--- src/rtl/logic_gate_pkg.sv ---
// Shared encodings, FSM state type and reduce-fold helpers for logic_gate_pipe.
package logic_gate_pkg;

  localparam logic [2:0] OP_AND  = 3'd0;
  localparam logic [2:0] OP_NAND = 3'd1;
  localparam logic [2:0] OP_OR   = 3'd2;
  localparam logic [2:0] OP_NOR  = 3'd3;
  localparam logic [2:0] OP_XOR  = 3'd4;
  localparam logic [2:0] OP_XNOR = 3'd5;

  localparam logic MODE_BITWISE = 1'b0;
  localparam logic MODE_REDUCE  = 1'b1;

  typedef enum logic [1:0] {
    ST_IDLE  = 2'd0,
    ST_ACCUM = 2'd1,
    ST_EMIT  = 2'd2
  } state_e;

  // Non-inverting base operation behind each op pair, at the maximum width.
  function automatic logic [63:0] base_op(input logic [63:0] a, input logic [63:0] b,
                                          input logic [2:0] op);
    case (op)
      OP_AND, OP_NAND: base_op = a & b;
      OP_OR,  OP_NOR:  base_op = a | b;
      OP_XOR, OP_XNOR: base_op = a ^ b;
      default:         base_op = '0;
    endcase
  endfunction

  // Identity element of the base operation, so a first beat folds to in_a.
  function automatic logic [63:0] base_ident(input logic [2:0] op);
    base_ident = (op == OP_AND || op == OP_NAND) ? '1 : '0;
  endfunction

endpackage

--- src/rtl/logic_gate_core.sv ---
// Combinational WIDTH-bit two-operand logic op with reserved-code error flag.
module logic_gate_core
  import logic_gate_pkg::*;
#(
  parameter int WIDTH = 8
) (
  input  logic [WIDTH-1:0] a,
  input  logic [WIDTH-1:0] b,
  input  logic [2:0]       op,
  output logic [WIDTH-1:0] result,
  output logic             err
);

  always_comb begin
    result = '0;
    err    = 1'b0;
    case (op)
      OP_AND:  result = a & b;
      OP_NAND: result = ~(a & b);
      OP_OR:   result = a | b;
      OP_NOR:  result = ~(a | b);
      OP_XOR:  result = a ^ b;
      OP_XNOR: result = ~(a ^ b);
      default: err = 1'b1;
    endcase
  end

endmodule

--- src/rtl/logic_gate_pipe.sv ---
// Bitwise / reduce logic-op pipeline with a single registered output stage.
// Handshakes: a beat transfers on a rising edge where valid and ready are both high.
module logic_gate_pipe
  import logic_gate_pkg::*;
#(
  parameter int WIDTH = 8,
  parameter int CNT_W = 8
) (
  input  logic             clk,
  input  logic             rst,
  input  logic             in_valid,
  output logic             in_ready,
  input  logic [WIDTH-1:0] in_a,
  input  logic [WIDTH-1:0] in_b,
  input  logic [2:0]       op_sel,
  input  logic             mode,
  input  logic             in_last,
  output logic             out_valid,
  input  logic             out_ready,
  output logic [WIDTH-1:0] out_result,
  output logic [CNT_W-1:0] out_count,
  output logic             out_err,
  output state_e           dbg_state
);

  state_e           state_q, state_d;
  logic [WIDTH-1:0] acc_q, acc_d;
  logic [CNT_W-1:0] cnt_q, cnt_d;
  logic [2:0]       op_q, op_d;
  logic             out_valid_q, out_valid_d;
  logic [WIDTH-1:0] out_result_q, out_result_d;
  logic [CNT_W-1:0] out_count_q, out_count_d;
  logic             out_err_q, out_err_d;

  logic             accept, first, eff_mode;
  logic [2:0]       eff_op;
  logic [WIDTH-1:0] fold_seed, core_a, core_b, core_res;
  logic             core_err;
  logic [63:0]      ident64, seed64, a64, fold64;
  logic [CNT_W-1:0] next_cnt;

  assign in_ready = !rst && (!out_valid_q || out_ready);
  assign accept   = in_valid && in_ready;
  // Outside ACCUM every accepted beat starts a new transaction.
  assign first    = (state_q != ST_ACCUM);
  assign eff_op   = first ? op_sel : op_q;
  assign eff_mode = first ? mode : MODE_REDUCE;

  always_comb begin
    ident64   = base_ident(eff_op);
    fold_seed = first ? ident64[WIDTH-1:0] : acc_q;
    seed64    = '0;
    seed64[WIDTH-1:0] = fold_seed;
    a64       = '0;
    a64[WIDTH-1:0] = in_a;
    fold64    = base_op(seed64, a64, eff_op);
    core_a    = (eff_mode == MODE_BITWISE) ? in_a : fold_seed;
    core_b    = (eff_mode == MODE_BITWISE) ? in_b : in_a;
    next_cnt  = first ? CNT_W'(1) : ((cnt_q == '1) ? cnt_q : cnt_q + CNT_W'(1));
  end

  // The core also produces the final reduce result: op(acc, last a) is the inverted-as-needed fold.
  logic_gate_core #(.WIDTH(WIDTH)) u_core (
    .a      (core_a),
    .b      (core_b),
    .op     (eff_op),
    .result (core_res),
    .err    (core_err)
  );

  always_comb begin
    state_d      = state_q;
    acc_d        = acc_q;
    cnt_d        = cnt_q;
    op_d         = op_q;
    out_valid_d  = out_valid_q;
    out_result_d = out_result_q;
    out_count_d  = out_count_q;
    out_err_d    = out_err_q;
    if (out_valid_q && out_ready) begin
      out_valid_d = 1'b0;
      state_d     = ST_IDLE;
    end
    if (accept) begin
      if (eff_mode == MODE_BITWISE) begin
        out_valid_d  = 1'b1;
        out_result_d = core_res;
        out_count_d  = CNT_W'(1);
        out_err_d    = core_err;
        state_d      = ST_EMIT;
      end else begin
        acc_d = fold64[WIDTH-1:0];
        cnt_d = next_cnt;
        op_d  = eff_op;
        if (in_last) begin
          out_valid_d  = 1'b1;
          out_result_d = core_res;
          out_count_d  = next_cnt;
          out_err_d    = core_err;
          state_d      = ST_EMIT;
        end else begin
          state_d = ST_ACCUM;
        end
      end
    end
  end

  always_ff @(posedge clk) begin
    if (rst) begin
      state_q      <= ST_IDLE;
      acc_q        <= '0;
      cnt_q        <= '0;
      op_q         <= '0;
      out_valid_q  <= 1'b0;
      out_result_q <= '0;
      out_count_q  <= '0;
      out_err_q    <= 1'b0;
    end else begin
      state_q      <= state_d;
      acc_q        <= acc_d;
      cnt_q        <= cnt_d;
      op_q         <= op_d;
      out_valid_q  <= out_valid_d;
      out_result_q <= out_result_d;
      out_count_q  <= out_count_d;
      out_err_q    <= out_err_d;
    end
  end

  assign out_valid  = out_valid_q;
  assign out_result = out_result_q;
  assign out_count  = out_count_q;
  assign out_err    = out_err_q;
  assign dbg_state  = state_q;

endmodule

--- config.mk ---
export PLATFORM = ihp-sg13g2
export DESIGN_NAME = logic_gate_pipe
export DESIGN_NICKNAME = d
export VERILOG_FILES = /design/src/rtl/logic_gate_pkg.sv /design/src/rtl/logic_gate_core.sv /design/src/rtl/logic_gate_pipe.sv
export SDC_FILE = /design/constraint.sdc
export NUM_CORES = 1
export LEC_CHECK = 0
export ABC_AREA = 1
export ABC_CLOCK_PERIOD_IN_PS = 1330
export BUFFER_PORTS_ARGS = -buffer_cell sg13g2_buf_2
export CORE_UTILIZATION = 45
export CTS_CLUSTER_DIAMETER = 150
export DETAILED_ROUTE_END_ITERATION = 8
export GPL_ROUTABILITY_DRIVEN = 0
export PLACE_DENSITY = 0.76
export SLEW_MARGIN = 5
export SYNTH_ARGS = -nofsm -noshare
export SYNTH_HDL_FRONTEND = slang
export SYNTH_SLANG_ARGS = --single-unit
--- constraint.sdc ---
create_clock -name clk -period 1.33 [get_ports clk]
set_input_delay 0.133 -clock clk [delete_from_list [all_inputs] [get_ports clk]]
set_output_delay 0.133 -clock clk [all_outputs]
set_load 0.02 [all_outputs]
== After elaboration in Yosys (flattened, before gate mapping) ==
Index checks and enable logic that the tools add are counted.
Storage, ports and cells
  bits in registers: 39
  output and inout bits: 21
  logic and storage cells: 66
Cells by class
  $add $sub $neg: 1
  eq/ne operators: 8
  muxes and demuxes: 25
  bitwise logic cells: 9
  reductions and logical operators: 15
Operators with widths (number)
  two-way mux 8 bit: 10
  case mux 8 bit (6 select lines): 1
  inverter 8 bit: 3
  case mux 8 bit (3 select lines): 1
  AND 8 bit: 2
  bitwise OR 8 bit: 2
  XOR 8 bit: 2
  adder 8 x 1 -> 8 bit (second input constant): 1
  == test 8 bit (second input constant): 1
  two-way mux 1 bit: 8
  two-way mux 2 bit: 4
  == test 3 x 2 -> 1 bit (second input constant): 2
  == test 3 bit (second input constant): 2
  OR reduction 2 bit: 3
  OR reduction 6 bit: 1
  AND reduction 2 bit: 2
  == test 3 x 1 -> 1 bit (second input constant): 1
  logical AND 1 bit: 3
  zero test 3 bit: 1
  two-way mux 3 bit: 1
  zero test 1 bit: 2
  logical OR 1 bit: 2
  inequality test 2 x 1 -> 1 bit (second input constant): 1
  inequality test 2 bit (second input constant): 1
  nonzero test 2 bit: 1

== Longest topological paths before layout ==
Gate-level depths: netlist (run 1).
  word-level depth: 12
  gate-level depth with buffers: 12
  gate-level depth less buffers: 11

== Modules after synthesis ==
From an unflattened synthesis (run 1), not the netlist that was laid out.
Unflattened totals
  cell total of the unflattened synthesis: 455
  area total of the unflattened synthesis: 5381.5 um2
Modules (own cells, without submodules)
  logic_gate_pipe: times used 1, cells an instance 295, area an instance 4202.2 um2, sequential area each 1910.6 um2
  logic_gate_core: times used 1, cells an instance 160, area an instance 1179.4 um2, sequential area each 0.0 um2

== Worst setup path after synthesis (run 1) ==
No wires, ideal clock.
  path kind: reg2reg
  start: reg state_q[1] (netlist: dbg_state[1])
  end: reg out_result_q[0] (netlist: out_result[0])
  library setup time: 125 ps
  data arrival time: 1085 ps
  slack: 119 ps
  cell stages (with the launch flop): 11
  buffers on the path: 3
  period minus slack after synthesis: 1211 ps
  cell sequence: dfrbpq_1 -> inv_2 -> nand2_2 -> nand2b_1 -> buf_4 -> buf_8 -> a21oi_2 -> buf_2 -> nand2_1 -> nor3_1 -> a21oi_1
On the way
  word-level cells in the longest chain between the ends: 12
  elaborated cells between the ends (all ways): 25
  classes of those cells: 7 x eq/ne; 9 x mux; 6 x bitwise; 3 x reduce/logical
RTL lines
  start: declaration: line logic_gate_pipe.sv:26  | state_e state_q, state_d;
  start signal: assignment: line logic_gate_pipe.sv:119  | state_q <= state_d;
  inequality test 2 x 1 -> 1 bit (*): line logic_gate_pipe.sv:45  | assign first = (state_q != ST_ACCUM);
  two-way mux 3 bit: line logic_gate_pipe.sv:46  | assign eff_op = first ? op_sel : op_q;
  == test 3 x 1 -> 1 bit / zero test 3 bit (equally long branches): line logic_gate_pkg.sv:33, logic_gate_core.sv:17
  logical OR 1 bit: line logic_gate_pkg.sv:33  | base_ident = (op == OP_AND || op == OP_NAND) ? '1 : '0;
  two-way mux 8 bit: line logic_gate_pkg.sv:33
  two-way mux 8 bit: line logic_gate_pipe.sv:51  | fold_seed = first ? ident64[WIDTH-1:0] : acc_q;
  two-way mux 8 bit: line logic_gate_pipe.sv:57  | core_a = (eff_mode == MODE_BITWISE) ? in_a : fold_seed;
  XOR 8 bit, or another cell as far along: line logic_gate_core.sv:22, logic_gate_core.sv:23
  inverter 8 bit (on tied branches): line logic_gate_core.sv:23, logic_gate_core.sv:19, logic_gate_core.sv:21
  case mux 8 bit (6 select lines): line logic_gate_core.sv:17  | case (op)
  two-way mux 8 bit: line logic_gate_pipe.sv:95  | if (in_last) begin
  two-way mux 8 bit: line logic_gate_pipe.sv:85  | if (eff_mode == MODE_BITWISE) begin
  end signal: assignment: line logic_gate_pipe.sv:124  | out_result_q <= out_result_d;
  end: declaration: line logic_gate_pipe.sv:31  | logic [WIDTH-1:0] out_result_q, out_result_d;
Every way passes the cells marked *; elsewhere a longest branch is shown, timed or not. The select of a mux whose other input is x is not followed.
A chain may end at the register's enable or synchronous reset.

== Worst setup path in the final report (run 1) ==
  start: reg state_q[0] (netlist: dbg_state[0])
  end: reg out_result_q[5] (netlist: out_result[5])
Same word-level chain as after synthesis.

==> run_results.csv, run 1 <==
group,metric,value,unit
critical_path,crit_family,"simple AND/OR/NAND/NOR gates",
place,io_buffers,45,
routing,metal4_length,535,um
place,dp_slack,-46.6,ps
clock_tree,cts_hold_buf,0,
place,dpl.hpwl,8950,um
hold_path,worstHoldPathType,"primary input to flop",
pwr,power.internal,2.10,mW
sta,period_needed,1310,ps
clock_tree,cts_tree,"done",
grt,grt-ovfl-total,0,
synthesis,synth.area.top_cells,"dfrbpq_1, nand2_1, a21oi_1",
critical_path,cpPeakStageDelay,210,ps
synthesis,post-synth-top-area-fraction,37.0,%
layout,layout_commonest_cell,"nand2_1",
sta,hold_violations,0,
clock_tree,cts_buffer_depth,2,
sta,rsz0062_at_grt,"yes",
pwr,pwr-share-clk,18.9,%
critical_path,r2r_cells,12,
clock_tree,clock_latency,220,ps
routing,wl_metal2,6230,um
synthesis,syn_avg_cell_area,12.1,um2
routing,routedWlPerCell,20.3,um
routing,metal3_length,4620,um
sta,slew_violations,0,
layout,final_util,60.2,%
die,dieArea,0.0202,mm2
hold_path,whs_path_depth,4,
routing,vias,3206,
critical_path,cp-start-kind,"flop",
layout,drive_above_1_share,24.5,%
routing,drt-initial-drc-count,227,
sta,period_share,98.6,%
die,rows,27,
routing,wirelength,11400,um
synthesis,synth_compound_area_share,16.5,%
layout,area_growth,27.0,%
clock_tree,cts.sinks,39,
pwr,combPwrFrac,18.6,%
pwr,ir_worst_vdd,7370,uV
pwr,power_switching,581,uW
sta,max_slew_margin,91.7,%
clock_tree,cts-root-buf,"buf_4",
synthesis,synth_xor_area_share,0.844,%
die,ios,46,
layout,mostFrequentLayoutCells,"nand2_1, buf_2, a21oi_1, nand3_1, tiehi",
sta,setup_viol,0,
pwr,swShare,21.7,%
die,core-area,0.0109,mm2
routing,ant_nets,0,
die,initial_utilization,47.4,%
die,num_tap_cells,0,
sta,drv_fanout,0,
layout,finalNonFillerCells,563,
critical_path,cp_max_fo,7,
die,die_y,142,um
critical_path,crit_chain,"inv_2 > nor2_2 > nor2_2 > buf_8 > nand2_1 > nand2_1 > inv_1 > nand2_1 > nand2_1 > nand2_2 > nor3_2 > a21oi_1",
clock_tree,h-tree-depth,3,
critical_path,crit_path_top_delay_cell,"dfrbpq_2",
hold_path,hold_start,"out_ready",
synthesis,synthSimpleGateAreaFrac,37.2,%
hold_path,hold_end,"out_valid$_SDFF_PP0_",
routing,drc,0,
critical_path,critPathRequiredTime,1430,ps
pwr,power.total,2.68,mW
pwr,p_leak,295,nW
critical_path,path_class,"flop to flop",
sta,fmax,0.763,GHz
synthesis,yosys.area.top_type,"dfrbpq_1",
die,die_w,142,um
critical_path,crit_arrival,1410,ps
place,dp.cells,537,
critical_path,r2r-end,"out_result[5]$_SDFFE_PP0P_",
sta,fin_ws,19.3,ps
routing,viasPerCell,5.69,
critical_path,endpoint_kind,"flop",
synthesis,ys_warn_count,1,
grt,grt_max_degree,9,
layout,diodes,0,
synthesis,syn_inst,428,
grt,grt_pass1_vias,2886,
routing,first_pass_iters,4,
sta,finClkSkew,3.15,ps
grt,antenna_found_initial,0,
status,status,"completed",
sta,worstMarginPinSlew,209,ps
synthesis,synth_comb_area_leader,"simple AND/OR/NAND/NOR gates",
critical_path,r2r_start,"dbg_state[0]$_SDFFE_PP0P_",
grt,grt_pass1_wl,17300,um
critical_path,crit_top_cell,"nand2_1",
grt,track_usage,7.33,%
clock_tree,numCtsBuffers,9,
synthesis,ys_types,25,
synthesis,synthMuxAreaShare,0,%
pwr,power_frac_seq,62.5,%
layout,finalNetCount,589,
clock_tree,clk_pin_slew,40,ps
synthesis,ys_ff_latch,39,
critical_path,cp_num_buf_inv,3,
synthesis,ys_seq_area_share,37.0,%
critical_path,reg2reg_slack,20,ps
synthesis,synth_area,0.00516,mm2
pwr,powerDensity,409,mW/mm2
run,drv_cap,0,
## cells in the mapped netlist, drive strengths merged
cell type,n
and3,1
nand2b,12
and2,2
nand3,40
nor2b,2
xnor2,3
o21ai,36
nand2,149
inv,35
tiehi,1
buf,19
nor3,8
a21oi,56
nand4,7
dfrbpq,39
a21o,1
nor2,17
## layer usage
layer,global-route usage [%],part of all wire [%]
Metal2,19.2,55
Metal3,11.0,41
Metal4,0,4.7
Metal5,0,0.16
## power by group through the flow
stage,Sequential (mW),Clock [mW],Combinational [mW]
global route,1.68,0.582,0.550
detailed placement,1.69,0,0.433
global placement,1.69,0,0.424
finish,1.67,0.506,0.498
CTS,1.67,0.527,0.439
floorplan,1.71,0,0.277
## flip-flops by register name, summed over array words and instances (netlist names)
register    cells
out_result      8
op_q            3
acc_q           8
cnt_q           8
out_count       8
dbg_state       2
out_err         1
out_valid       1
## cell families after synthesis
| group | Yosys count |
|---|---|
| buffers and inverters | 54 |
| AO/OA/AOI/OAI | 93 |
| flip-flops | 39 |
| AND/OR/NAND/NOR | 238 |
| other | 1 |
| XOR/XNOR | 3 |
## final cells by class
| cell class | instances | area, um2 |
|---|---|---|
| timing repair buffer | 106 | 1040 |
| inverter | 35 | 203 |
| clock buffer | 9 | 131 |
| clock inverter | 1 | 5.44 |
| fill | 634 | 4330 |
| sequential | 39 | 1910 |
| multi-input combinational | 334 | 2980 |
| tie | 39 | 283 |
## worst max path at each step
stage | start | slack [ps] | endpoint | cells after the start
3_5_place_dp | dbg_state[0]$_SDFFE_PP0P_ | -50 | out_result[6]$_SDFFE_PP0P_ | 10
2_1_floorplan | dbg_state[1]$_SDFFE_PP0P_ | 120 | out_result[0]$_SDFFE_PP0P_ | 10
3_3_place_gp | dbg_state[0]$_SDFFE_PP0P_ | 10 | out_result[6]$_SDFFE_PP0P_ | 10
6_report | dbg_state[0]$_SDFFE_PP0P_ | 20 | out_result[5]$_SDFFE_PP0P_ | 12
4_1_cts | dbg_state[0]$_SDFFE_PP0P_ | 5 | out_result[6]$_SDFFE_PP0P_ | 10
5_1_grt | dbg_state[0]$_SDFFE_PP0P_ | -60 | out_result[5]$_SDFFE_PP0P_ | 12
## worst register-to-register path, stage by stage, from the launching register on
cell and delay [ps]:
dfrbpq_2 210, inv_2 30, nor2_2 140, nor2_2 130, buf_8 110, nand2_1 40, nand2_1 70, inv_1 60
nand2_1 100, nand2_1 70, nand2_2 50, nor3_2 100, a21oi_1 80
## stage by stage
stage | TNS [ps] | cell area [um2] | hold WS (ps)
CTS | 0 | 6180 | 119
finish | 0 | 6550 | 132
floorplan | 0 | 5430 | 274
global placement | 0 | 6010 | 296
global route | -356 | 6550 | 131
detailed placement | -163 | 6010 | 296
## timing repair
| action | 4_1_cts | 5_1_grt |
|---|---|---|
| resized for setup | 2 | 55 |
| pin swaps | 1 | 27 |
| setup endpoints to repair | 7 | 29 |
| hold endpoints to repair | 0 | 0 |
| setup buffers | 2 | 14 |
No activity file was read; power rests on OpenSTA's default activity.
==> run 2, diff against run 1 <==
--- a/config.mk
+++ b/config.mk
@@ -12,7 +12,8 @@
 export CTS_CLUSTER_DIAMETER = 150
 export DETAILED_ROUTE_END_ITERATION = 8
 export GPL_ROUTABILITY_DRIVEN = 0
-export PLACE_DENSITY = 0.76
+export HOLD_SLACK_MARGIN = 0.06
+export PLACE_DENSITY = 0.7
 export SLEW_MARGIN = 5
 export SYNTH_ARGS = -nofsm -noshare
 export SYNTH_HDL_FRONTEND = slang
==> run 2 against run 1 <==
  * Fmax is 1.0% lower
  * Global-route usage up 0.23 points
  * Core utilization shrank 1.9 points
  * Non-clock buffer count decreased by 5
  * Sequential power is essentially flat
  * Worst hold slack worse by 47 ps
==> run_results.csv, run 2 (synthesis gave the netlist of run 1 again) <==
group,metric,value,unit
status,status,"completed",
critical_path,critPathLaunch,"dbg_state[0]$_SDFFE_PP0P_",
pwr,p_leak,306,nW
clock_tree,cts.sinks,39,
layout,layout_commonest_cell,"nand2_1",
critical_path,crit_chain,"inv_2 > nor2_2 > o21ai_1 > buf_2 > buf_1 > nor3_2 > buf_8 > o21ai_1 > a21oi_1",
critical_path,crit_family,"compound AO/OA/AOI/OAI gates",
routing,vias,3031,
die,ios,46,
place,placed_area,0.00594,mm2
layout,diodes,0,
critical_path,cp_max_fo,7,
die,die_w,142,um
sta,setup_viol,0,
pwr,ir_worst_vdd,6290,uV
sta,slew_violations,0,
grt,grt_pass1_vias,2938,
hold_path,whs_path_depth,2,
place,dp_slack,-26.8,ps
routing,ant_nets,0,
layout,n_fill_cell,653,
sta,rsz0062_at_grt,"yes",
clock_tree,clk_pin_slew,50,ps
sta,hold_violations,0,
layout,fin_area,0.00634,mm2
sta,max_slew_margin,89.4,%
pwr,power.total,2.66,mW
layout,drive_above_1_share,18.8,%
hold_path,hold_start,"rst",
grt,grt-ovfl-total,0,
sta,fin_ws,5.46,ps
routing,drc,0,
sta,period_share,99.6,%
grt,grt_pass1_wl,17400,um
sta,period_needed,1320,ps
clock_tree,cts_tree,"done",
pwr,powerDensity,419,mW/mm2
grt,antenna_found_initial,0,
sta,drv_fanout,0,
sta,worstMarginPinSlew,267,ps
die,die_y,142,um
critical_path,cp_num_buf_inv,4,
die,rows,27,
grt,track_usage,7.56,%
clock_tree,cts_buffer_depth,2,
place,io_buffers,45,
critical_path,cp_num_cells,9,
sta,finalHoldWorstSlack,85.7,ps
critical_path,r2r_cells,9,
die,dieArea,0.0202,mm2
critical_path,endpoint_kind,"flop",
critical_path,crit_top_cell,"o21ai_1",
critical_path,crit_path_top_delay_cell,"o21ai_1",
critical_path,critPathRequiredTime,1430,ps
routing,first_pass_iters,4,
sta,setup-tns-final,0,ps
routing,drt-initial-drc-count,247,
clock_tree,cts-root-buf,"buf_4",
layout,mostFrequentLayoutCells,"nand2_1, buf_2, a21oi_1, nand3_1, tiehi",
layout,finalNetCount,584,
critical_path,cpPeakStageDelay,210,ps
critical_path,r2r_start,"dbg_state[0]$_SDFFE_PP0P_",
die,num_tap_cells,0,
routing,routedWlPerCell,20.0,um
critical_path,path_class,"flop to flop",
run,drv_cap,0,
critical_path,crit_arrival,1430,ps
sta,finClkSkew,7.36,ps
routing,wirelength,11100,um
clock_tree,h-tree-depth,3,
routing,viasPerCell,5.43,
critical_path,cp-start-kind,"flop",
die,core-area,0.0109,mm2
clock_tree,clock_latency,230,ps
grt,grt_max_degree,9,
hold_path,worstHoldPathType,"primary input to flop",
clock_tree,numCtsBuffers,9,
place,dpl.hpwl,8850,um
sta,fmax,0.755,GHz
die,initial_utilization,47.4,%
layout,area_growth,23.0,%
-- run 2: worst paths after layout --
path,to,slack (ps)
min,cnt_q[5]$_SDFFE_PP0P_,90
max reg2reg,out_result[5]$_SDFFE_PP0P_,5
max,out_result[5]$_SDFFE_PP0P_,5
min reg2reg,cnt_q[3]$_SDFFE_PP0P_,300
-- run 2: routing by layer --
layer   global-route usage [%]  wire, um  vias up
Metal1                       -         -     1657
Metal3                    11.3      4440       91
Metal2                    19.5      6090     1277
Metal5                       0        11        -
Metal4                   0.392       597        6
-- run 2: area by class of cell --
cell class | instances | area (um2) | area share, %
clock buffer | 9 | 131 | 2.06
clock inverter | 1 | 5.44 | 0.0858
inverter | 35 | 201 | 3.17
multi-input combinational | 334 | 2850 | 44.9
sequential | 39 | 1920 | 30.2
tie | 39 | 283 | 4.46
timing repair buffer | 101 | 962 | 15.2
-- run 2: stage by stage --
| stage | util (%) | instances |
|---|---|---|
| 6_report | 58.3 | 558 |
| 5_1_grt | 58.3 | 558 |
| 4_1_cts | 56.1 | 545 |
| 3_5_place_dp | 54.7 | 535 |
| 3_3_place_gp | 54.7 | 535 |
| 2_1_floorplan | - | 466 |
-- run 2: repair_timing --
item | CTS | global route
resized for setup | 5 | 23
gates cloned | 0 | 0
setup buffers | 1 | 14
hold buffers | 0 | 0
endpoints found under the setup margin | 9 | 28
pin swaps | 0 | 21
-- run 2: where the power goes --
part	total (mW)	switching, mW	internal, mW
Sequential	1.67	0.0212	1.65
Clock	0.527	0.277	0.250
Combinational	0.457	0.281	0.176
Total	2.66	0.579	2.08
==> run 3, diff against run 2 <==
--- a/config.mk
+++ b/config.mk
@@ -8,12 +8,14 @@
 export ABC_AREA = 1
 export ABC_CLOCK_PERIOD_IN_PS = 1330
 export BUFFER_PORTS_ARGS = -buffer_cell sg13g2_buf_2
+export CORE_ASPECT_RATIO = 1.5
 export CORE_UTILIZATION = 45
 export CTS_CLUSTER_DIAMETER = 150
 export DETAILED_ROUTE_END_ITERATION = 8
 export GPL_ROUTABILITY_DRIVEN = 0
 export HOLD_SLACK_MARGIN = 0.06
 export PLACE_DENSITY = 0.7
+export SKIP_CTS_REPAIR_TIMING = 1
 export SLEW_MARGIN = 5
 export SYNTH_ARGS = -nofsm -noshare
 export SYNTH_HDL_FRONTEND = slang
==> run 3 against run 2 <==
  * The run now ends with setup timing unresolved
  * Clock power is 3% lower
  * Count of clock-buffer cells in the layout stayed put
  * Clock skew is 0.52 ps lower
  * Sequential power hardly changed
  * Largest cell class unchanged
  * Highest routed layer is now Metal4
==> run_results.csv, run 3 (synthesis gave the netlist of run 1 again) <==
group,metric,value,unit
critical_path,endpoint_kind,"flop",
grt,grt_pass1_vias,2841,
place,dpl.hpwl,9350,um
sta,max_slew_margin,92.1,%
critical_path,cp_max_fo,8,
clock_tree,cts_buffer_depth,2,
routing,vias,3146,
grt,grt_max_degree,9,
routing,ant_nets,0,
status,status,"finished, violations left",
sta,fin_ws,-12.7,ps
die,initial_utilization,46.2,%
pwr,powerDensity,405,mW/mm2
critical_path,crit_chain,"inv_2 > nor2_2 > buf_1 > o21ai_1 > buf_4 > buf_8 > nor3_2 > buf_8 > o21ai_1 > a21oi_1",
hold_path,whs_path_depth,4,
layout,drive_above_1_share,23.3,%
sta,drv_fanout,0,
routing,drt-initial-drc-count,183,
clock_tree,h-tree-depth,3,
critical_path,cp_num_buf_inv,5,
routing,first_pass_iters,4,
sta,hold_violations,0,
layout,layout_commonest_cell,"nand2_1",
clock_tree,numCtsBuffers,9,
die,rows,34,
clock_tree,clock_latency,220,ps
die,dieArea,0.0203,mm2
status,failed_checks,"setup timing",
layout,finalNetCount,600,
sta,fmax,0.745,GHz
die,die_y,166,um
sta,period_share,101,%
die,num_tap_cells,0,
routing,viasPerCell,5.48,
grt,grt_pass1_wl,18000,um
critical_path,cpPeakStageDelay,200,ps
critical_path,cp-start-kind,"flop",
grt,antenna_found_initial,0,
pwr,power.total,2.70,mW
run,drv_cap,0,
grt,grt-ovfl-total,0,
critical_path,crit_path_top_delay_cell,"dfrbpq_2",
pwr,ir_worst_vdd,3420,uV
critical_path,path_class,"flop to flop",
routing,drc,0,
critical_path,crit_family,"buffers and inverters",
clock_tree,cts_tree,"done",
clock_tree,cts.sinks,39,
die,ios,46,
sta,setup_viol,2,
die,die_w,122,um
critical_path,crit_arrival,1440,ps
place,dp_slack,-9.09,ps
routing,wirelength,11800,um
sta,finalHoldWorstSlack,134,ps
place,io_buffers,45,
critical_path,critPathRequiredTime,1420,ps
routing,routedWlPerCell,20.6,um
hold_path,worstHoldPathType,"primary input to flop",
clock_tree,cts-root-buf,"buf_4",
die,core-area,0.0112,mm2
sta,rsz0062_at_grt,"yes",
sta,slew_violations,0,
pwr,p_leak,305,nW
critical_path,cp_num_cells,10,
layout,area_growth,29.1,%
sta,setup-tns-final,-22.7,ps
layout,diodes,0,
layout,mostFrequentLayoutCells,"nand2_1, buf_2, a21oi_1, buf_1, nand3_1",
sta,worstMarginPinSlew,198,ps
sta,period_needed,1340,ps
grt,track_usage,7.80,%
critical_path,r2r_cells,10,
clock_tree,clk_pin_slew,40,ps
sta,finClkSkew,6.84,ps
[run 3: stage by stage]
stage	std cells	area [um2]	utilization [%]
global placement	543	6070	54.4
detailed placement	543	6070	54.4
floorplan	466	5430	-
global route	574	6660	59.6
CTS	553	6210	55.6
finish	574	6660	59.6
[run 3: report_power, final]
group          switching, mW  internal, mW
clock network          0.260         0.250
registers             0.0205          1.65
logic                  0.305         0.207
[run 3: layout make-up]
class | instances | area [um2]
Fill cell | 681 | 4510
Multi-Input combinational cell | 334 | 2950
Sequential cell | 39 | 1920
Timing Repair Buffer | 117 | 1170
Tie cell | 39 | 283
Inverter | 35 | 207
Clock buffer | 9 | 131
Clock inverter | 1 | 5.44
[run 3: worst paths after layout]
| path | start | endpoint | slack [ps] |
|---|---|---|---|
| hold / removal | out_ready | out_valid$_SDFF_PP0_ | 130 |
| hold reg to reg | cnt_q[3]$_SDFFE_PP0P_ | cnt_q[3]$_SDFFE_PP0P_ | 300 |
| setup / recovery | dbg_state[0]$_SDFFE_PP0P_ | out_result[0]$_SDFFE_PP0P_ | -10 |
| setup reg to reg | dbg_state[0]$_SDFFE_PP0P_ | out_result[0]$_SDFFE_PP0P_ | -10 |
[run 3: routing by layer]
metal	GRT usage, %	up-vias	routed length, um
Metal1	-	1698	-
Metal5	0	-	0
Metal3	9.99	93	4190
Metal4	0	0	626
Metal2	23.0	1355	7020
[run 3: worst reg2reg max path: cells and delay by family, from the launching register on]
kind	cells	stage delay [ps]
buffers and inverters	5	470
and+or+nand+nor	2	260
AOI/OAI and AO/OA	3	280
DFF	1	200
